Note: the PDK is modified. The flow below ran on ASAP7 with modified .lib files, in which the cells' delays, pin capacitances and power were randomly rescaled. The results are therefore not those of the original ASAP7. The other PDK files (.lef, .gds, wire RC) are unchanged.

$ cat src/rtl/rule_set_intersect.sv
// Two-pointer merge of two sorted, right-aligned rule ID sets.
// Emits the intersection in the same packed format plus count and lowest common ID.
module rule_set_intersect #(
  parameter int NUM_RULE_ID   = 8,
  parameter int RULE_ID_WIDTH = 3,
  localparam int SLOT_W = 1 + RULE_ID_WIDTH,
  localparam int SET_W  = NUM_RULE_ID * SLOT_W,
  localparam int PTR_W  = $clog2(NUM_RULE_ID + 1)
) (
  input  logic                     clk,
  input  logic                     reset,
  input  logic                     in_valid,
  output logic                     in_ready,
  input  logic [0:SET_W-1]         set_a,
  input  logic [0:SET_W-1]         set_b,
  output logic                     out_valid,
  input  logic                     out_ready,
  output logic [0:SET_W-1]         out_set,
  output logic                     out_match,
  output logic [RULE_ID_WIDTH-1:0] out_best_id,
  output logic [PTR_W-1:0]         out_count
);

  typedef enum logic [1:0] {IDLE, MERGE, DONE} state_t;

  state_t                                    state_q, state_d;
  logic [0:SET_W-1]                          a_q, a_d, b_q, b_d;
  logic [PTR_W-1:0]                          ia_q, ia_d, ib_q, ib_d, wr_q, wr_d;
  logic [NUM_RULE_ID-1:0][RULE_ID_WIDTH-1:0] res_q, res_d;
  logic                                      out_valid_q, out_valid_d;
  logic [0:SET_W-1]                          out_set_q, out_set_d;
  logic                                      out_match_q, out_match_d;
  logic [RULE_ID_WIDTH-1:0]                  out_best_id_q, out_best_id_d;
  logic [PTR_W-1:0]                          out_count_q, out_count_d;

  logic [SLOT_W-1:0] slot_a, slot_b;
  logic [0:SET_W-1]  res_left;

  function automatic logic any_valid(input logic [0:SET_W-1] s);
    logic v;
    v = 1'b0;
    for (int k = 0; k < NUM_RULE_ID; k++) v = v | s[k*SLOT_W];
    return v;
  endfunction

  function automatic logic [SLOT_W-1:0] slot_at(input logic [0:SET_W-1] s,
                                                input logic [PTR_W-1:0] idx);
    logic [SLOT_W-1:0] r;
    r = '0;
    for (int k = 0; k < NUM_RULE_ID; k++)
      if (idx == PTR_W'(k)) r = s[k*SLOT_W +: SLOT_W];
    return r;
  endfunction

  // Results are packed from slot 0 upward, then shifted down to end at the last slot.
  always_comb begin
    res_left = '0;
    for (int j = 0; j < NUM_RULE_ID; j++)
      if (PTR_W'(j) < wr_q) res_left[j*SLOT_W +: SLOT_W] = {1'b1, res_q[j]};
  end

  assign slot_a = slot_at(a_q, ia_q);
  assign slot_b = slot_at(b_q, ib_q);

  always_comb begin
    state_d       = state_q;
    a_d           = a_q;
    b_d           = b_q;
    ia_d          = ia_q;
    ib_d          = ib_q;
    wr_d          = wr_q;
    res_d         = res_q;
    out_valid_d   = out_valid_q;
    out_set_d     = out_set_q;
    out_match_d   = out_match_q;
    out_best_id_d = out_best_id_q;
    out_count_d   = out_count_q;
    case (state_q)
      IDLE: begin
        if (in_valid) begin
          a_d   = set_a;
          b_d   = set_b;
          ia_d  = '0;
          ib_d  = '0;
          wr_d  = '0;
          res_d = '0;
          if (!any_valid(set_a) || !any_valid(set_b)) begin
            state_d       = DONE;
            out_valid_d   = 1'b1;
            out_set_d     = '0;
            out_match_d   = 1'b0;
            out_best_id_d = '0;
            out_count_d   = '0;
          end else begin
            state_d = MERGE;
          end
        end
      end
      MERGE: begin
        if (ia_q == PTR_W'(NUM_RULE_ID) || ib_q == PTR_W'(NUM_RULE_ID)) begin
          state_d       = DONE;
          out_valid_d   = 1'b1;
          out_set_d     = res_left >> (SLOT_W * (NUM_RULE_ID - int'(wr_q)));
          out_match_d   = (wr_q != '0);
          out_best_id_d = (wr_q != '0) ? res_q[0] : '0;
          out_count_d   = wr_q;
        end else if (!slot_a[SLOT_W-1] || !slot_b[SLOT_W-1]) begin
          if (!slot_a[SLOT_W-1]) ia_d = ia_q + 1'b1;
          if (!slot_b[SLOT_W-1]) ib_d = ib_q + 1'b1;
        end else if (slot_a[RULE_ID_WIDTH-1:0] == slot_b[RULE_ID_WIDTH-1:0]) begin
          // wr never exceeds min(ia, ib), so it is always below NUM_RULE_ID here
          for (int k = 0; k < NUM_RULE_ID; k++)
            if (wr_q == PTR_W'(k)) res_d[k] = slot_a[RULE_ID_WIDTH-1:0];
          wr_d = wr_q + 1'b1;
          ia_d = ia_q + 1'b1;
          ib_d = ib_q + 1'b1;
        end else if (slot_a[RULE_ID_WIDTH-1:0] < slot_b[RULE_ID_WIDTH-1:0]) begin
          ia_d = ia_q + 1'b1;
        end else begin
          ib_d = ib_q + 1'b1;
        end
      end
      DONE: begin
        if (out_ready) begin
          state_d     = IDLE;
          out_valid_d = 1'b0;
        end
      end
      default: state_d = IDLE;
    endcase
  end

  always_ff @(posedge clk) begin
    if (reset) begin
      state_q       <= IDLE;
      a_q           <= '0;
      b_q           <= '0;
      ia_q          <= '0;
      ib_q          <= '0;
      wr_q          <= '0;
      res_q         <= '0;
      out_valid_q   <= 1'b0;
      out_set_q     <= '0;
      out_match_q   <= 1'b0;
      out_best_id_q <= '0;
      out_count_q   <= '0;
    end else begin
      state_q       <= state_d;
      a_q           <= a_d;
      b_q           <= b_d;
      ia_q          <= ia_d;
      ib_q          <= ib_d;
      wr_q          <= wr_d;
      res_q         <= res_d;
      out_valid_q   <= out_valid_d;
      out_set_q     <= out_set_d;
      out_match_q   <= out_match_d;
      out_best_id_q <= out_best_id_d;
      out_count_q   <= out_count_d;
    end
  end

  assign in_ready    = (state_q == IDLE);
  assign out_valid   = out_valid_q;
  assign out_set     = out_set_q;
  assign out_match   = out_match_q;
  assign out_best_id = out_best_id_q;
  assign out_count   = out_count_q;

endmodule

$ cat config.mk
export PLATFORM = asap7
export DESIGN_NAME = rule_set_intersect
export DESIGN_NICKNAME = d
export VERILOG_FILES = /design/src/rtl/rule_set_intersect.sv
export SDC_FILE = /design/constraint.sdc
export NUM_CORES = 1
export LEC_CHECK = 0
export BC_NLDM_LIB_FILES = /design/modified/asap7sc7p5t_AO_RVT_FF_nldm_211120.lib /design/modified/asap7sc7p5t_INVBUF_RVT_FF_nldm_220122.lib /design/modified/asap7sc7p5t_OA_RVT_FF_nldm_211120.lib /design/modified/asap7sc7p5t_SIMPLE_RVT_FF_nldm_211120.lib /design/modified/asap7sc7p5t_SEQ_RVT_FF_nldm_220123.lib
export BUFFER_PORTS_ARGS = -buffer_cell BUFx4_ASAP7_75t_R
export CAP_MARGIN = 10
export CELL_PAD_IN_SITES_DETAIL_PLACEMENT = 1
export CELL_PAD_IN_SITES_GLOBAL_PLACEMENT = 1
export CORE_MARGIN = 1
export CORE_UTILIZATION = 50
export CORNER = BC
export DETAILED_ROUTE_END_ITERATION = 7
export GPL_ROUTABILITY_DRIVEN = 0
export HOLD_SLACK_MARGIN = 2.0
export MAX_ROUTING_LAYER = M5
export PLACE_DENSITY = 0.88
export SKIP_CTS_REPAIR_TIMING = 1
export SLEW_MARGIN = 20
export SYNTH_ARGS = -nofsm -noshare
export SYNTH_HDL_FRONTEND = slang
export SYNTH_SLANG_ARGS = --single-unit
$ cat constraint.sdc
# times in ps, capacitances in fF
create_clock -name clk -period 785 [get_ports clk]
set_input_delay 78.5 -clock clk [delete_from_list [all_inputs] [get_ports clk]]
set_output_delay 78.5 -clock clk [all_outputs]
set_load 5 [all_outputs]
$ cat asap7_excerpts/config.mk
# Some lines of asap7/config.mk
# A value set with ?= is a default, which the design's own settings replace.
export DONT_USE_CELLS          = *x1p*_ASAP7* *xp*_ASAP7*
export DONT_USE_CELLS          += SDF* ICG*
export MIN_ROUTING_LAYER       ?= M2
export MIN_CLK_ROUTING_LAYER   ?= M4
export MAX_ROUTING_LAYER       ?= M7
$ cat asap7_excerpts/tech.lef
# Some lines of asap7/lef/asap7_tech_1x_201209.lef
LAYER M2
  TYPE ROUTING ;
  DIRECTION HORIZONTAL ;
  WIDTH 0.018 ;
  PITCH 0.045 0.036 ;
END M2
LAYER M3
  TYPE ROUTING ;
  DIRECTION VERTICAL ;
  PITCH 0.036 ;
  WIDTH 0.018 ;
END M3
LAYER M4
  TYPE ROUTING ;
  DIRECTION HORIZONTAL ;
  PITCH 0.048 ;
  WIDTH 0.024 ;
END M4
LAYER M5
  TYPE ROUTING ;
  DIRECTION VERTICAL ;
  PITCH 0.048 ;
  WIDTH 0.024 ;
END M5
LAYER M6
  TYPE ROUTING ;
  DIRECTION HORIZONTAL ;
  PITCH 0.064 ;
  WIDTH 0.032 ;
END M6
LAYER M7
  TYPE ROUTING ;
  DIRECTION VERTICAL ;
  PITCH 0.064 ;
  WIDTH 0.032 ;
  TYPE ROUTING ;
  DIRECTION VERTICAL ;
END M7
# Some lines of asap7/lef/asap7sc7p5t_28_R_1x_220121a.lef
SITE asap7sc7p5t
  CLASS CORE ;
  SIZE 0.054 BY 0.270 ;
END asap7sc7p5t
$ cat asap7_excerpts/setRC.tcl
# Some lines of asap7/setRC.tcl
# kohm/um and fF/um, for estimates until the routed wires are extracted.
set_layer_rc -layer M2 -resistance 4.62311E-02 -capacitance 1.84542E-01
set_layer_rc -layer M3 -resistance 3.63251E-02 -capacitance 1.53955E-01
set_layer_rc -layer M4 -resistance 2.03083E-02 -capacitance 1.89434E-01
set_layer_rc -layer M5 -resistance 1.93005E-02 -capacitance 1.71593E-01
set_layer_rc -layer M6 -resistance 1.18619E-02 -capacitance 1.76146E-01
set_layer_rc -layer M7 -resistance 1.25311E-02 -capacitance 1.47030E-01
set_wire_rc -signal -resistance 3.23151E-02 -capacitance 1.73323E-01
set_wire_rc -clock -resistance 5.13971E-02 -capacitance 1.44549E-01
$ cat asap7_excerpts/modified/cells.lib
/* modified .lib (not the original values) */
/* Excerpt of the modified library that the flow read. It holds, for a selection of cell families,
   the type with the most total area after synthesis of run 1. It also covers part of the worst
   setup path after synthesis of run 1. Some of that path's arcs have their delay table, with only
   the index points near the path's slews and loads. The other tables are samples, cut to their
   first index points. All files have the units and conditions of the first. Other cells, attributes
   and tables are omitted. */
/* /design/modified/asap7sc7p5t_AO_RVT_FF_nldm_211120.lib (modified) */
library (asap7sc7p5t_AO_RVT_FF_nldm_211120) {
  delay_model : table_lookup;
  capacitive_load_unit (1,ff);
  leakage_power_unit : "1pW";
  time_unit : "1ps";
  voltage_unit : "1V";
  input_threshold_pct_fall : 50;
  input_threshold_pct_rise : 50;
  nom_voltage : 0.77;
  output_threshold_pct_fall : 50;
  output_threshold_pct_rise : 50;
  slew_lower_threshold_pct_fall : 10;
  slew_lower_threshold_pct_rise : 10;
  slew_upper_threshold_pct_fall : 90;
  slew_upper_threshold_pct_rise : 90;
  lu_table_template (delay_template_7x7_x1) {
    variable_1 : input_net_transition;
    variable_2 : total_output_net_capacitance;
  }
  cell (AO21x1_ASAP7_75t_R) {
    area : 0.08748;
    leakage_power () {
      value : 166.491;
    }
    pin (Y) {
      direction : output;
      function : "(A1 * A2) + (B)";
    }
    pin (A1) {
      direction : input;
      capacitance : 0.76881;
    }
    pin (A2) {
      direction : input;
      capacitance : 0.786375;
    }
    pin (B) {
      direction : input;
      capacitance : 0.786734;
    }
  }
  cell (AO31x2_ASAP7_75t_R) {
    area : 0.23328;
    pin (Y) {
      direction : output;
      function : "(A1 * A2 * A3) + (B)";
      timing () {
        related_pin : "A3";
        timing_sense : positive_unate;
        timing_type : combinational;
        cell_rise (delay_template_7x7_x1) {
          index_1 ("10, 20");
          index_2 ("5.76, 11.52");
          values ( \
            "21.8971, 29.3009", \
            "23.0399, 30.4549" \
          );
        }
      }
    }
    pin (A1) {
      direction : input;
      capacitance : 1.5334;
    }
    pin (A2) {
      direction : input;
      capacitance : 1.43551;
    }
    pin (A3) {
      direction : input;
      capacitance : 1.42302;
    }
    pin (B) {
      direction : input;
      capacitance : 1.235;
    }
  }
}
/* /design/modified/asap7sc7p5t_INVBUF_RVT_FF_nldm_220122.lib (modified) */
library (asap7sc7p5t_INVBUF_RVT_FF_nldm_211120) {
  lu_table_template (delay_template_7x7_x1) {
    variable_1 : input_net_transition;
    variable_2 : total_output_net_capacitance;
  }
  cell (BUFx2_ASAP7_75t_R) {
    area : 0.0729;
    leakage_power () {
      value : 223.535;
    }
    pin (Y) {
      direction : output;
      function : "A";
      timing () {
        related_pin : "A";
        timing_sense : positive_unate;
        timing_type : combinational;
        cell_rise (delay_template_7x7_x1) {
          index_1 ("5, 10, 20");
          index_2 ("5.76, 11.52");
          values ( \
            "17.3222, 24.3062", \
            "18.7069, 25.6897", \
            "21.1441, 28.1258" \
          );
        }
      }
    }
    pin (A) {
      direction : input;
      capacitance : 0.715532;
    }
  }
  cell (INVx1_ASAP7_75t_R) {
    area : 0.04374;
    leakage_power () {
      value : 44.358;
    }
    pin (Y) {
      direction : output;
      function : "!A";
      timing () {
        related_pin : "A";
        timing_sense : negative_unate;
        timing_type : combinational;
        cell_rise (delay_template_7x7_x1) {
          index_1 ("5, 10, 20");
          index_2 ("0.72, 1.44, 2.88");
          values ( \
            "3.7066, 5.11599, 7.87579", \
            "4.76141, 6.31614, 9.0635", \
            "6.25416, 8.31931, 11.5735" \
          );
        }
      }
    }
    pin (A) {
      direction : input;
      capacitance : 0.799948;
    }
  }
}
/* /design/modified/asap7sc7p5t_OA_RVT_FF_nldm_211120.lib (modified) */
library (asap7sc7p5t_OA_RVT_FF_nldm_211120) {
  lu_table_template (delay_template_7x7_x1) {
    variable_1 : input_net_transition;
    variable_2 : total_output_net_capacitance;
  }
  power_lut_template (power_template_7x7_x1) {
    variable_1 : input_transition_time;
    variable_2 : total_output_net_capacitance;
  }
  cell (OA211x2_ASAP7_75t_R) {
    area : 0.11664;
    leakage_power () {
      value : 134.041;
    }
    pin (Y) {
      direction : output;
      function : "(A1 * B * C) + (A2 * B * C)";
      internal_power () {
        related_pin : "C";
        when : "(!A1 * A2 * B)";
        rise_power (power_template_7x7_x1) {
          index_1 ("5, 10, 20");
          index_2 ("1.44, 2.88");
          values ( \
            "0.370063, 0.379737", \
            "0.366631, 0.375978", \
            "0.362371, 0.370268" \
          );
        }
      }
    }
    pin (A1) {
      direction : input;
      capacitance : 0.568224;
    }
    pin (A2) {
      direction : input;
      capacitance : 0.59894;
    }
    pin (B) {
      direction : input;
      capacitance : 0.458868;
    }
    pin (C) {
      direction : input;
      capacitance : 0.469624;
    }
  }
  cell (OA21x2_ASAP7_75t_R) {
    area : 0.10206;
    pin (Y) {
      direction : output;
      function : "(A1 * B) + (A2 * B)";
      timing () {
        related_pin : "A1";
        timing_sense : positive_unate;
        timing_type : combinational;
        cell_rise (delay_template_7x7_x1) {
          index_1 ("5, 10, 20, 40");
          index_2 ("1.44, 2.88, 5.76");
          values ( \
            "20.5141, 23.8333, 29.5187", \
            "22.431, 25.7509, 31.4319", \
            "26.1061, 29.3918, 35.0613", \
            "31.4925, 34.8605, 40.5976" \
          );
        }
      }
    }
    pin (A1) {
      direction : input;
      capacitance : 0.649275;
    }
    pin (A2) {
      direction : input;
      capacitance : 0.680915;
    }
    pin (B) {
      direction : input;
      capacitance : 0.668137;
    }
  }
}
/* /design/modified/asap7sc7p5t_SIMPLE_RVT_FF_nldm_211120.lib (modified) */
library (asap7sc7p5t_SIMPLE_RVT_FF_nldm_250407) {
  lu_table_template (delay_template_7x7) {
    variable_1 : input_net_transition;
    variable_2 : total_output_net_capacitance;
  }
  power_lut_template (power_template_7x7) {
    variable_1 : input_transition_time;
    variable_2 : total_output_net_capacitance;
  }
  cell (AND2x2_ASAP7_75t_R) {
    area : 0.08748;
    cell_leakage_power : 170.898;
    leakage_power () {
      value : 170.898;
    }
    pin (Y) {
      direction : output;
      function : "(A * B)";
      timing () {
        related_pin : "A";
        timing_sense : positive_unate;
        timing_type : combinational;
        cell_fall (delay_template_7x7) {
          index_1 ("5, 10, 20, 40");
          index_2 ("1.44, 2.88");
          values ( \
            "18.7819, 21.6473", \
            "20.942, 23.8075", \
            "25.1659, 28.0328", \
            "31.8536, 34.847" \
          );
        }
      }
    }
    pin (A) {
      direction : input;
      capacitance : 0.599459;
    }
    pin (B) {
      direction : input;
      capacitance : 0.611632;
    }
  }
  cell (NAND2x1_ASAP7_75t_R) {
    area : 0.08748;
    cell_leakage_power : 145.315;
    leakage_power () {
      value : 145.315;
    }
    pin (Y) {
      direction : output;
      function : "(!A) + (!B)";
      timing () {
        related_pin : "A";
        timing_sense : negative_unate;
        timing_type : combinational;
        cell_rise (delay_template_7x7) {
          index_1 ("5, 10, 20");
          index_2 ("0.72, 1.44, 2.88");
          values ( \
            "9.84877, 12.3916, 17.3346", \
            "11.9304, 14.4884, 19.465", \
            "15.6138, 18.6574, 23.8303" \
          );
        }
      }
      internal_power () {
        related_pin : "B";
        rise_power (power_template_7x7) {
          index_1 ("5, 10");
          index_2 ("0.72, 1.44");
          values ( \
            "0.388488, 0.424743", \
            "0.354324, 0.385779" \
          );
        }
      }
    }
    pin (A) {
      direction : input;
      capacitance : 1.23004;
    }
    pin (B) {
      direction : input;
      capacitance : 1.23183;
    }
  }
  cell (NOR2x1_ASAP7_75t_R) {
    area : 0.08748;
    cell_leakage_power : 77.9839;
    leakage_power () {
      value : 77.9839;
    }
    pin (Y) {
      direction : output;
      function : "(!A * !B)";
      timing () {
        related_pin : "A";
        timing_sense : negative_unate;
        timing_type : combinational;
        cell_rise (delay_template_7x7) {
          index_1 ("5, 10, 20");
          index_2 ("0.72, 1.44");
          values ( \
            "5.97205, 7.63477", \
            "7.04476, 8.76055", \
            "8.42676, 10.4725" \
          );
        }
      }
    }
    pin (A) {
      direction : input;
      capacitance : 1.23107;
    }
    pin (B) {
      direction : input;
      capacitance : 1.24773;
    }
  }
  cell (OR3x1_ASAP7_75t_R) {
    area : 0.08748;
    cell_leakage_power : 135.42;
    leakage_power () {
      value : 135.42;
    }
    pin (Y) {
      direction : output;
      function : "(A) + (B) + (C)";
      timing () {
        related_pin : "A";
        timing_sense : positive_unate;
        timing_type : combinational;
        cell_rise (delay_template_7x7) {
          index_1 ("5, 10");
          index_2 ("0.72, 1.44");
          values ( \
            "8.08828, 9.77354", \
            "9.22768, 10.9151" \
          );
        }
      }
    }
    pin (A) {
      direction : input;
      capacitance : 0.869414;
    }
    pin (B) {
      direction : input;
      capacitance : 0.815539;
    }
    pin (C) {
      direction : input;
      capacitance : 0.859536;
    }
  }
  cell (XNOR2x2_ASAP7_75t_R) {
    area : 0.16038;
    cell_leakage_power : 276.313;
    leakage_power () {
      value : 276.313;
    }
    pin (Y) {
      direction : output;
      function : "(A * B) + (!A * !B)";
      timing () {
        related_pin : "A";
        timing_sense : non_unate;
        timing_type : combinational;
        cell_rise (delay_template_7x7) {
          index_1 ("5, 10");
          index_2 ("1.44, 2.88");
          values ( \
            "17.625, 19.5523", \
            "18.6071, 20.539" \
          );
        }
      }
    }
    pin (A) {
      direction : input;
      capacitance : 1.56925;
    }
    pin (B) {
      direction : input;
      capacitance : 1.47079;
    }
  }
}
/* /design/modified/asap7sc7p5t_SEQ_RVT_FF_nldm_220123.lib (modified) */
library (asap7sc7p5t_SEQ_RVT_FF_nldm_220123) {
  lu_table_template (delay_template_7x7) {
    variable_1 : input_net_transition;
    variable_2 : total_output_net_capacitance;
  }
  power_lut_template (passive_power_template_7x1) {
    variable_1 : input_transition_time;
  }
  cell (DFFHQNx1_ASAP7_75t_R) {
    area : 0.2916;
    leakage_power () {
      value : 358.661;
    }
    pin (QN) {
      direction : output;
      function : "IQN";
      timing () {
        related_pin : "CLK";
        timing_sense : non_unate;
        timing_type : rising_edge;
        cell_fall (delay_template_7x7) {
          index_1 ("5, 10");
          index_2 ("2.88, 5.76, 11.52");
          values ( \
            "48.6316, 58.9978, 76.2876", \
            "50.4211, 60.7862, 78.0588" \
          );
        }
      }
    }
    pin (CLK) {
      direction : input;
      capacitance : 0.579431;
      internal_power () {
        when : "(!D * !QN)";
        fall_power (passive_power_template_7x1) {
          index_1 ("5, 10, 20");
          values ( \
            "0.70074, 0.695084, 0.69005" \
          );
        }
      }
    }
    pin (D) {
      direction : input;
      capacitance : 0.689698;
    }
    ff (IQN,IQNN) {
      clocked_on : "CLK";
      next_state : "!D";
    }
  }
}
The following results are with the modified .lib, not the original.
# ---- After elaboration in Yosys (flattened, before gate mapping)
# Cells that the tools add are included.
dict set report totals {
  out_inout_bits 42
  reg_bits 143
}
dict set report op_classes {
  n_addsub 4
  n_reduce_logical 29
  shift 1
  magnitude_cmp 9
  bitwise 14
  mux 81
  eq_ne 45
}
# op count
set ops {}
lappend ops {{$mux W4} 41}
lappend ops {{$mux W24} 4}
lappend ops {{$mux W32} 3}
lappend ops {{$pmux W32 S2} 1}
lappend ops {{$eq A4 B3 Y1 const B} 12}
lappend ops {{$pmux W24 S2} 1}
lappend ops {{$reduce_and A6 Y1} 8}
lappend ops {{$mux W3} 12}
lappend ops {{$pmux W4 S2} 4}
lappend ops {{$shr A32 B32 Y32} 1}
lappend ops {{$ne A2 B2 Y1 const B} 14}
lappend ops {{$eq A4 B2 Y1 const B} 6}
lappend ops {{$reduce_and A5 Y1} 4}
lappend ops {{$lt A3 B4 Y1 const A} 4}
lappend ops {{$or A1 B1 Y1} 14}
lappend ops {{$add A4 B1 Y4 const B} 3}
lappend ops {{$eq A4 B1 Y1 const B} 3}
lappend ops {{$logic_not A4 Y1} 3}
lappend ops {{$eq A4 B4 Y1 const B} 2}
lappend ops {{$lt A1 B4 Y1 const A} 2}
lappend ops {{$lt A2 B4 Y1 const A} 2}
lappend ops {{$mux W2} 4}
lappend ops {{$ne A4 B4 Y1 const B} 2}
lappend ops {{$mux W1} 7}
lappend ops {{20 further kinds} 26}

# ---- Logic depth before layout (Yosys ltp)
# Gate-level depths: netlist of run 1.
dict set report depth {
  depth_word 15
  ltp_mapped 13
  depth_no_buf 9
}

# ---- Worst setup path before layout of run 1
# OpenSTA, ideal clock, no wires.
dict set report synth_timing {
  path_type {flip-flop to flip-flop}
  startpoint {reg ia_q[2]}
  endpoint {reg ib_q[2]}
  period_less_slack_ps 325.6
  t_required_ps 767.1
  t_arrival_ps 307.7
  stages_incl_launch_ff 12
  n_path_buf 2
  path_slack_ps 459.4
  path_cell_list {DFFHQNx1 -> BUFx4f -> AND2x2 -> AO32x1 -> AOI21x1 -> AO31x2 -> OA33x2 -> AO31x2 -> OA21x2 -> BUFx2 -> AND4x1 -> OA21x2}
}
dict set report synth_via {
  elab_chain_cells 14
  word_cells_on_any_way 30
  classes_between {1 x order compare; 12 x eq/ne; 12 x mux; 5 x reduce/logical}
}
# element line_no
set synth_rtl {}
lappend synth_rtl {{start: declaration} 28} ;# logic [PTR_W-1:0] ia_q, ia_d, ib_q, ib_d, wr_q, wr_d;
lappend synth_rtl {{start signal: assignment} 151} ;# ia_q <= ia_d;
lappend synth_rtl {{$logic_not A4 Y1} 51} ;# if (idx == PTR_W'(k)) r = s[k*SLOT_W +: SLOT_W];
lappend synth_rtl {{$mux W4 (8 in a row)} 51}
lappend synth_rtl {{$eq A3 B3 Y1 / $logic_not A1 Y1 (equally long branches)} --}
lappend synth_rtl {{$mux W4 / $logic_or A1 B1 Y1 (equally long branches)} {110, 107}}
lappend synth_rtl {{$mux W4} 107} ;# end else if (!slot_a[SLOT_W-1] || !slot_b[SLOT_W-1]) begin
lappend synth_rtl {{$mux W4} 100} ;# if (ia_q == PTR_W'(NUM_RULE_ID) || ib_q == PTR_W'(NUM_RULE_ID)) begin
lappend synth_rtl {{$pmux W4 S2} 78} ;# case (state_q)
lappend synth_rtl {{end signal: assignment} 152} ;# ib_q <= ib_d;
lappend synth_rtl {{end: declaration} 28}
# Several ways; a longest one is shown, not always the timed one. The select of a mux whose other input is x is not followed.
# A chain may end at the register's enable or synchronous reset.

# ---- Final worst setup path of run 1
dict set report layout_timing {
  startpoint {reg state_q[0]}
  endpoint {reg res_q[0] (netlist name)}
}
dict set report layout_via {
  elab_chain_cells 3
  word_cells_on_any_way 10
  classes_between {6 x eq/ne; 1 x mux; 3 x reduce/logical}
}
# element line_no
set layout_rtl {}
lappend layout_rtl {{start: declaration} 26} ;# state_t state_q, state_d;
lappend layout_rtl {{start signal: assignment} 148} ;# state_q <= state_d;
lappend layout_rtl {{$eq A2 B1 Y1 / $logic_not A2 Y1 (equally long branches)} 78}
lappend layout_rtl {{$ne A2 B2 Y1 (no source line) / $reduce_bool A2 Y1 (equally long branches)} --}
lappend layout_rtl {{$reduce_and A6 Y1 (no source line)} --}
lappend layout_rtl {{end signal: assignment} 154} ;# res_q <= res_d;
lappend layout_rtl {{end: declaration} 29} ;# logic [NUM_RULE_ID-1:0][RULE_ID_WIDTH-1:0] res_q, res_d;
# Several ways; a longest one is shown, not always the timed one.

# ---- Use of the excerpt's cells after synthesis of run 1
# cell_type count total_area_um2
set synth_cells_by_type {}
lappend synth_cells_by_type {DFFHQNx1 143 41.699}
lappend synth_cells_by_type {OA211x2 77 8.981}
lappend synth_cells_by_type {OA21x2 69 7.042}
lappend synth_cells_by_type {NAND2x1 79 6.911}
lappend synth_cells_by_type {OR3x1 60 5.249}
lappend synth_cells_by_type {AND2x2 57 4.986}
lappend synth_cells_by_type {BUFx2 64 4.666}
lappend synth_cells_by_type {AO21x1 47 4.112}
lappend synth_cells_by_type {NOR2x1 45 3.937}
lappend synth_cells_by_type {INVx1 83 3.630}
lappend synth_cells_by_type {XNOR2x2 6 0.962}
lappend synth_cells_by_type {AO31x2 2 0.467}
lappend synth_cells_by_type {{types not in the excerpt (31)} 199 24.247}
lappend synth_cells_by_type {total 931 116.888}

# ---- Cell delays on the worst setup path before layout of run 1
# OpenSTA, ideal clock, no wires.
dict set report synth_launch {
  path_type {flip-flop to flip-flop}
  launch_clock_arrival_ps 0.0
}
# cell_type arc edge_in_out input_transition_ps output_load_fF cell_delay_ps t_out_ps
set synth_arcs {}
lappend synth_arcs {DFFHQNx1 CLK->QN rise->fall 0.0 5.72 57.1 57.1}
lappend synth_arcs {BUFx4f A->Y fall->fall 44.5 8.95 24.6 81.7}
lappend synth_arcs {AND2x2 A->Y fall->fall 14.0 1.16 22.1 103.7}
lappend synth_arcs {AO32x1 A2->Y fall->fall 8.5 1.54 22.1 125.8}
lappend synth_arcs {AOI21x1 B->Y fall->rise 11.7 2.11 12.3 138.1}
lappend synth_arcs {AO31x2 A3->Y rise->rise 18.5 8.76 26.7 164.9}
lappend synth_arcs {OA33x2 B1->Y rise->rise 29.4 1.51 34.4 199.2}
lappend synth_arcs {AO31x2 A1->Y rise->rise 12.9 1.28 16.0 215.2}
lappend synth_arcs {OA21x2 A1->Y rise->rise 8.7 0.72 20.2 235.5}
lappend synth_arcs {BUFx2 A->Y rise->rise 8.6 8.02 21.1 256.5}
lappend synth_arcs {AND4x1 D->Y rise->rise 23.9 0.64 29.4 285.9}
lappend synth_arcs {OA21x2 A1->Y rise->rise 12.9 0.69 21.8 307.7}
dict set report synth_capture {
  t_arrival_ps 307.7
  t_required_ps 767.1
  path_slack_ps 459.4
}

The following results are with the modified .lib, not the original.
==> results of run 1 <==
[path summary, 6_finish.rpt]
path                  to  cells after the start         from
max             res_q[0]                      8   state_q[0]
max reg2reg     res_q[0]                      8   state_q[0]
min           state_q[1]                      3    out_ready
min reg2reg  out_set[25]                      2  out_set[25]
[per-layer routing]
| layer | GRT usage (%) | vias to the layer above | part of all wire [%] |
|---|---|---|---|
| M1 | - | 3384 | - |
| M2 | 23.9 | 4775 | 38 |
| M3 | 24.0 | 429 | 53 |
| M4 | 2.47 | 81 | 6.1 |
| M5 | 2.48 | 0 | 2.5 |
| M6 | - | 0 | 0 |
| M7 | - | - | 0 |
[flip-flops by register name (all words and copies together), names as in the netlist]
signal and cells:
out_match 1, ia_q 4, b_q 32, out_count 4, out_valid 1, ib_q 4, out_set 32, out_best_id 3
res_q 24, wr_q 4, a_q 32, state_q 2
[worst register-to-register path, delay by kind of cell (launching register included)]
family / cells / stage delay (ps)
flip-flops: 1 / 103
AO/OA/AOI/OAI: 4 / 188
buffers and inverters: 1 / 40
AND/OR/NAND/NOR: 3 / 127
[per-stage QoR]
stage,instance area (um^2),total power (uW)
after floorplan,117,615
after global placement,125,640
after detailed placement,126,644
after CTS,132,1060
after global routing,132,1080
final,132,1060
[cell families (layout without fill, tap and decap cells)]
| logic type | after synthesis | after routing |
|---|---|---|
| buf+inv | 162 | 230 |
| compound gates | 290 | 290 |
| simple gates | 327 | 327 |
| xor+xnor | 9 | 9 |
| flops | 143 | 143 |
[synth_stat cells (2+ instances only)]
cell,instances
AO32x1,9
OR3x1,60
AOI221x1,2
BUFx6f,3
INVx1,83
INVx2,2
OAI22x1,22
OA21x2,69
AND3x1,24
BUFx2,64
AND5x1,2
OA222x2,7
NOR2x1,45
BUFx3,6
OR4x1,16
XNOR2x2,6
AO31x2,2
NAND2x1,79
AND4x1,12
AO21x1,47
OAI21x1,8
AND2x2,57
AO221x1,2
BUFx4f,3
OR5x1,2
OA33x2,4
DFFHQNx1,143
OR2x2,25
AOI211x1,15
AOI21x1,14
XOR2x2,2
OA22x2,9
OA211x2,77
[cell type report]
| cell class | count | area [um^2] |
|---|---|---|
| fill | 1637 | 98.6 |
| multi-input combinational | 626 | 65.3 |
| sequential | 143 | 41.7 |
| timing repair buffer | 114 | 11.8 |
| clock buffer | 23 | 4.90 |
| inverter | 85 | 3.75 |
| tap | 112 | 3.27 |
| clock inverter | 8 | 0.933 |
[report_power, final]
part	switching, uW	internal [uW]	total [uW]
registers	39.0	314	353
clock network	134	290	424
logic	130	156	287
total	303	760	1060
==> run_results.csv, run 1 <==
group,metric,value,unit
setup_path,crit_type,"reg2reg",
clocking,clockBufferDepth,2,
yosys,synth_simple_gate_area_share,25.1,%
yosys,ys_async_sr_fraction,0,%
global_routing,grt_pass1_wl,4280,um
placed_design,dp_hpwl,1970,um
cells_and_area,syn_to_final_growth,12.6,%
setup_path,slowest_delay,103,ps
global_routing,gr-total-overflow,0,
floorplan,ios,110,
yosys,synth_top_area_share,35.7,%
hold_path,hp-class,"in2reg",
clocking,clk_latency,65,ps
setup_path,crit_slowest_cell,"DFFHQNx1",
yosys,synth-seq-cells,143,
timing,hold_viol_final,0,
floorplan,die_x,17.3,um
routing,m2Wirelength,1030,um
setup_path,start_kind,"flop",
setup_path,cp_num_buf_inv,1,
setup_path,cp_max_fo,18,
job,maxCapViolations,0,
global_routing,grtUsageTotal,14.3,%
clocking,clock-sinks,143,
timing,worst_slack,322,ps
yosys,synth_flop_cell,"DFFHQNx1",
routing,ant_nets,0,
timing,period_minus_slack,463,ps
run_status,outcome,"complete, no violations",
timing,setup_tns,0,ps
setup_path,reg2reg_setup_slack,322,ps
cells_and_area,nets,1055,
timing,worst_pin_slew,201,ps
setup_path,crit_path_end_kind,"flop",
timing,slew_headroom,37.2,%
yosys,ys.warnings.count,1,
routing,post-route-drc-count,0,
yosys,ys_types,43,
routing,drt_first_iter_violations,156,
clocking,htree_levels,4,
global_routing,grt_pass1_vias,8409,
timing,fin_hold_ws,31.2,ps
cells_and_area,layout_commonest_cell,"DFFHQNx1",
yosys,synth.yosys.seq_area_share,35.7,%
timing,finalSetupViolCount,0,
yosys,synth_compound_area_share,29.4,%
cells_and_area,drive_gt1_share,41.1,%
yosys,syn_nets,999,
routing,drt_pass1_iterations,3,
power_and_ir_drop,power.density,8080,nW/um^2
routing,routed-wl-m3,1440,um
clocking,cts_tree,"built",
setup_path,critical_path_required,844,ps
power_and_ir_drop,p_leak,0.175,uW
setup_path,cp_data_arrival_time,522,ps
global_routing,grt_max_degree,112,
yosys,post_synth.cell_area_avg,0.126,um^2
routing,vias,8669,
yosys,syn_area,117,um^2
yosys,synthAdderAreaFrac,0,%
timing,fin_worst_skew,10.4,ps
timing,finalCritPeriodShare,59.0,%
yosys,synthXorXnorAreaFrac,1.25,%
floorplan,die_area,299,um^2
routing,routed-wl-m4,166,um
cells_and_area,final_core_util,57.2,%
timing,report.final.slew_viol_count,0,
routing,wire_per_inst,2.43,um
timing,rsz0062_at_grt,"false",
routing,drt-vias-per-instance,7.80,
clocking,cts_root_buffer,"BUFx4",
placed_design,port_buffers,109,
yosys,yosys.area.top_type,"DFFHQNx1",
setup_path,cpLargestDelayFamily,"compound AO/OA/AOI/OAI gates",
setup_path,crit_chain,"INVx1, NAND2x1, AO31x2, NOR2x1, OR4x1, AO32x1, OA211x2, AO21x1",
clocking,cts_buffers,17,
floorplan,fp-row-count,56,
floorplan,core_area,230,um^2
floorplan,die_h,17.3,um
routing,routed_wl,2700,um
cells_and_area,final_cell_mix,"DFFHQNx1, BUFx4, INVx1, NAND2x1, OA211x2",
timing,max_freq,2160,MHz
cells_and_area,instances_no_fill,1111,
yosys,syn_inst,931,
yosys,synth_comb_area_leader,"compound AO/OA/AOI/OAI gates",
yosys,yosys-top-cells-area,"DFFHQNx1, OA211x2, OA21x2",
power_and_ir_drop,ir_worst_vdd,2.68,mV
cells_and_area,antenna_cells,0,
floorplan,start_util,50.8,%
placed_design,dpl.cell_count,1080,
clocking,path_clk_slew,12,ps
placed_design,dp_slack,331,ps
(Power assumes the default switching activity.)
==> run 2, diff against run 1 <==
--- a/config.mk
+++ b/config.mk
@@ -11,13 +11,13 @@
 export CELL_PAD_IN_SITES_DETAIL_PLACEMENT = 1
 export CELL_PAD_IN_SITES_GLOBAL_PLACEMENT = 1
 export CORE_MARGIN = 1
-export CORE_UTILIZATION = 50
+export CORE_UTILIZATION = 47
 export CORNER = BC
 export DETAILED_ROUTE_END_ITERATION = 7
 export GPL_ROUTABILITY_DRIVEN = 0
 export HOLD_SLACK_MARGIN = 2.0
 export MAX_ROUTING_LAYER = M5
-export PLACE_DENSITY = 0.88
+export PLACE_DENSITY = 0.84
 export SKIP_CTS_REPAIR_TIMING = 1
 export SLEW_MARGIN = 20
 export SYNTH_ARGS = -nofsm -noshare
==> constraint.sdc (replaced) <==
# times in ps, capacitances in fF
create_clock -name clk -period 473 [get_ports clk]
set_input_delay 47.3 -clock clk [delete_from_list [all_inputs] [get_ports clk]]
set_output_delay 47.3 -clock clk [all_outputs]
set_load 5 [all_outputs]
The following results are with the modified .lib, not the original.
==> run 2 against run 1 <==
  * Sequential power up 62%
  * Utilization down 3.0 points
  * Wire length up 0.96%
  * Clock skew down 4.9 ps
  * Fmax up 15%
  * Clock power up 81%
  * Via count up 0.44%
  * Cell count up 1.2%
  * Setup slack worse by 250 ps
  * Hold slack worse by 27 ps
  * Total power up 72%
  * Final area up 1.2%
==> run_results.csv, run 2 (synthesized netlist as in run 1, its figures left out) <==
group,metric,value,unit
run_status,outcome,"complete, no violations",
hold_path,hp-class,"in2reg",
setup_path,cp_max_fo,18,
clocking,clockBufferDepth,2,
cells_and_area,syn_to_final_growth,14.0,%
setup_path,cpLargestDelayFamily,"compound AO/OA/AOI/OAI gates",
power_and_ir_drop,ir_worst_vdd,4.92,mV
setup_path,startpoint,"ia_q[2]",
setup_path,start_kind,"flop",
global_routing,grt_pass1_wl,4310,um
floorplan,start_util,47.5,%
setup_path,crit_type,"reg2reg",
routing,vias,8707,
setup_path,crit_path_end_kind,"flop",
cells_and_area,nets,1063,
clocking,cts_buffers,17,
floorplan,core_area,246,um^2
floorplan,die_h,17.8,um
setup_path,slowest_delay,87,ps
floorplan,die_x,17.8,um
placed_design,dp_slack,76.5,ps
cells_and_area,layout_commonest_cell,"DFFHQNx1",
power_and_ir_drop,p_leak,0.179,uW
hold_path,worstHoldStart,"out_ready",
clocking,path_clk_slew,12,ps
routing,drt_pass1_iterations,4,
routing,drt-vias-per-instance,7.75,
global_routing,grt_pass1_vias,8456,
timing,worst_slack,72.0,ps
cells_and_area,antenna_cells,0,
cells_and_area,final_cell_mix,"DFFHQNx1, BUFx4, INVx1, NAND2x1, OA211x2",
routing,routed_wl,2730,um
timing,slew_headroom,35.9,%
clocking,htree_levels,4,
clocking,clk_latency,63,ps
routing,ant_nets,0,
routing,post-route-drc-count,0,
setup_path,critical_path_required,529,ps
timing,hold_viol_final,0,
timing,worst_pin_slew,205,ps
setup_path,reg2reg_setup_slack,72,ps
cells_and_area,final_core_util,54.1,%
job,maxCapViolations,0,
timing,setup_tns,0,ps
floorplan,die_area,316,um^2
global_routing,gr-total-overflow,0,
power_and_ir_drop,power.density,13800,nW/um^2
timing,report.final.slew_viol_count,0,
timing,fin_worst_skew,5.51,ps
routing,drt_first_iter_violations,262,
setup_path,cp_data_arrival_time,457,ps
cells_and_area,fillers,1694,
timing,max_freq,2490,MHz
global_routing,grt_max_degree,112,
cells_and_area,multi_input_area,65.3,um^2
clocking,clock-sinks,143,
clocking,cts_tree,"built",
timing,finalSetupViolCount,0,
timing,period_minus_slack,401,ps
setup_path,worstReg2RegStart,"ia_q[2]",
placed_design,port_buffers,109,
floorplan,ios,110,
placed_design,dp_hpwl,1960,um
setup_path,cp_num_buf_inv,0,
clocking,cts_root_buffer,"BUFx4",
setup_path,crit_slowest_cell,"DFFHQNx1",
power_and_ir_drop,total_power,1830,uW
floorplan,fp-row-count,58,
setup_path,crit_chain,"NAND2x2, OA33x2, AND4x2, XNOR2x1, OR4x1, AO32x1, OA211x2, AO21x1",
timing,rsz0062_at_grt,"false",
cells_and_area,drive_gt1_share,41.7,%
timing,finalCritPeriodShare,84.8,%
cells_and_area,regArea,41.7,um^2
routing,wire_per_inst,2.43,um
global_routing,grtUsageTotal,13.5,%
run 2: cell types whose count changed in the layout (fill, tap and decap cells not counted):
cell	before	now
BUFx12	1	2
BUFx2	1	0
INVx5	2	1
BUFx10	17	16
BUFx8	2	1
BUFx3	2	12
BUFx6f	2	1
CKINVDCx5p33	1	3
BUFx24	2	3
run 2: area by class of cell:
type	count	area share [%]
well taps	116	2.54
repair buffers	122	9.25
clock buffers	23	4.00
flip-flops and latches	143	31.3
inverters	85	2.81
clock inverters	9	1.11
multi-input cells	626	49.0
run 2: per-layer routing:
layer,global-route usage (%),wire length (um),up-vias
M5,2.19,54,0
M6,-,0,0
M3,22.6,1440,435
M7,-,0,-
M4,2.55,169,81
M1,-,-,3401
M2,23.0,1060,4790
run 2: worst register-to-register path, stage delays in order (launching register included):
cell and delay, ps:
DFFHQNx1 87, NAND2x2 52, OA33x2 34, AND4x2 49, XNOR2x1 10, OR4x1 32
AO32x1 66, OA211x2 51, AO21x1 16
run 2: through the flow:
| step | std cells | area, um^2 | hold WS, ps |
|---|---|---|---|
| after global routing | 1124 | 133 | 2.02 |
| final | 1124 | 133 | 4.64 |
| after detailed placement | 1092 | 126 | 47.9 |
| after floorplan | 931 | 117 | 46.9 |
| after global placement | 1092 | 126 | 47.7 |
| after CTS | 1124 | 133 | 4.48 |
run 2: worst paths after layout:
path | depth (start not counted) | to
worst min register to register | 2 | out_set[25]
worst max-delay path | 8 | res_q[0]
worst max register to register | 8 | res_q[0]
worst min-delay path | 3 | state_q[1]
run 2: report_power, final:
part	internal, uW	leakage [uW]	switching (uW)
Clock	531	0.0142	237
Sequential	520	0.0553	51.9
Combinational	262	0.109	230
==> run 3, diff against run 2 <==
==> constraint.sdc (replaced) <==
# times in ps, capacitances in fF
create_clock -name clk -period 395 [get_ports clk]
set_input_delay 39.5 -clock clk [delete_from_list [all_inputs] [get_ports clk]]
set_output_delay 39.5 -clock clk [all_outputs]
set_load 5 [all_outputs]
The following results are with the modified .lib, not the original.
==> run 3 against run 2 <==
  * Setup slack lost 34 ps
  * Fmax grew 12%
  * Sequential share of layout area barely moved
  * Non-clock buffer count rose by 11
  * Clock power increased by 10%
  * Clock skew is 1.0 ps higher
  * Die area unchanged
  * Via count down 0.51%
  * Critical path type unchanged
  * Total power increased by 16%
  * Register-to-register slack worse by 34 ps
  * Wire length decreased by 1.0%
  * Hold slack gained 0.50 ps
==> run_results.csv, run 3 (synthesized netlist as in run 1, its figures left out) <==
group,metric,value,unit
clocking,cts_root_buffer,"BUFx4",
timing,period_minus_slack,357,ps
global_routing,grt_pass1_vias,8491,
placed_design,port_buffers,109,
timing,setup_tns,0,ps
setup_path,cp_data_arrival_time,411,ps
global_routing,grt_max_degree,112,
cells_and_area,fillers,1727,
floorplan,start_util,47.5,%
setup_path,crit_path_end_kind,"flop",
routing,wire_per_inst,2.38,um
cells_and_area,layout_commonest_cell,"DFFHQNx1",
global_routing,grtUsageTotal,13.4,%
timing,finalCritPeriodShare,90.4,%
setup_path,worstReg2RegStart,"ia_q[1]",
hold_path,hp-class,"in2reg",
setup_path,crit_type,"reg2reg",
timing,hold_viol_final,0,
timing,rsz0062_at_grt,"false",
floorplan,fp-row-count,58,
cells_and_area,nets,1074,
placed_design,dp_hpwl,1950,um
timing,worst_pin_slew,209,ps
clocking,cts_buffers,17,
global_routing,gr-total-overflow,0,
routing,drt_first_iter_violations,238,
timing,finalSetupViolCount,0,
routing,routed-wl-m4,163,um
power_and_ir_drop,power.density,16000,nW/um^2
timing,max_freq,2800,MHz
cells_and_area,syn_to_final_growth,14.1,%
floorplan,die_h,17.8,um
placed_design,dp_slack,47.4,ps
clocking,clk_latency,62,ps
cells_and_area,drive_gt1_share,42.2,%
global_routing,grt_pass1_wl,4250,um
routing,drt_pass1_iterations,4,
clocking,clock-sinks,143,
cells_and_area,final_cell_mix,"DFFHQNx1, BUFx4, INVx1, NAND2x1, OA211x2",
clocking,cts_tree,"built",
clocking,path_clk_slew,13,ps
timing,worst_slack,37.9,ps
run_status,outcome,"complete, no violations",
routing,post-route-drc-count,0,
setup_path,cp_max_fo,18,
floorplan,die_x,17.8,um
routing,routed-wl-m3,1420,um
power_and_ir_drop,ir_worst_vdd,6.56,mV
timing,report.final.slew_viol_count,0,
power_and_ir_drop,p_leak,0.181,uW
setup_path,startpoint,"ia_q[1]",
setup_path,critical_path_required,449,ps
job,maxCapViolations,0,
floorplan,ios,110,
cells_and_area,antenna_cells,0,
routing,ant_nets,0,
clocking,htree_levels,4,
routing,drt-vias-per-instance,7.64,
floorplan,core_area,246,um^2
floorplan,die_area,316,um^2
hold_path,worstHoldStart,"set_b[17]",
clocking,clockBufferDepth,2,
routing,vias,8663,
setup_path,start_kind,"flop",
routing,m2Wirelength,1050,um
timing,slew_headroom,34.6,%
timing,fin_worst_skew,6.51,ps
routing,routed_wl,2700,um
==> run 3: worst paths after layout <==
path | end | slack [ps] | cells after the start
hold reg to reg | out_set[25] | 48 | 2
setup / recovery | res_q[1] | 38 | 11
hold / removal | b_q[17] | 5 | 2
setup reg to reg | res_q[1] | 38 | 11
==> run 3: routing by layer <==
layer | up-vias | track usage (%) | share of wire, %
M7 | - | - | 0
M6 | 0 | - | 0
M5 | 0 | 2.45 | 2.4
M4 | 75 | 2.29 | 6.0
M3 | 385 | 21.9 | 52
M2 | 4780 | 23.0 | 39
M1 | 3423 | - | -
==> run 3: power breakdown <==
part | switching, uW | internal [uW] | total (uW)
Combinational | 281 | 319 | 600
Clock | 266 | 579 | 845
Sequential | 58.5 | 624 | 682
==> run 3: layout make-up <==
class,count,area (um^2),share of cell area [%]
clock inverter,9,0.962,0.722
tap,116,3.38,2.54
inverter,85,3.75,2.81
clock buffer,22,4.88,3.66
multi-input combinational,626,65.3,48.9
sequential,143,41.7,31.3
timing repair buffer,133,13.4,10.0
==> run 3: worst max-delay path: stages, from the launching register on <==
cell and delay, ps:
DFFHQNx1 44, BUFx3 26, NAND2x1 29, OA22x2 34
OA211x2 29, AND3x2 24, AO211x2 18, OR4x1 32
AO32x1 27, BUFx3 23, OA211x2 36, AO21x1 16
==> run 3: per-stage QoR <==
| stage | util (%) | cells | total power [uW] | area (um^2) | hold WS [ps] |
|---|---|---|---|---|---|
| global placement | 51.7 | 1099 | 1280 | 127 | 47.6 |
| CTS | 54.1 | 1130 | 2120 | 133 | -5.69 |
| finish | 54.2 | 1134 | 2130 | 133 | 5.14 |
| global route | 54.2 | 1134 | 2170 | 133 | 2.01 |
| detailed placement | 51.7 | 1099 | 1290 | 127 | 48.3 |
| floorplan | - | 931 | 1220 | 117 | 44.1 |
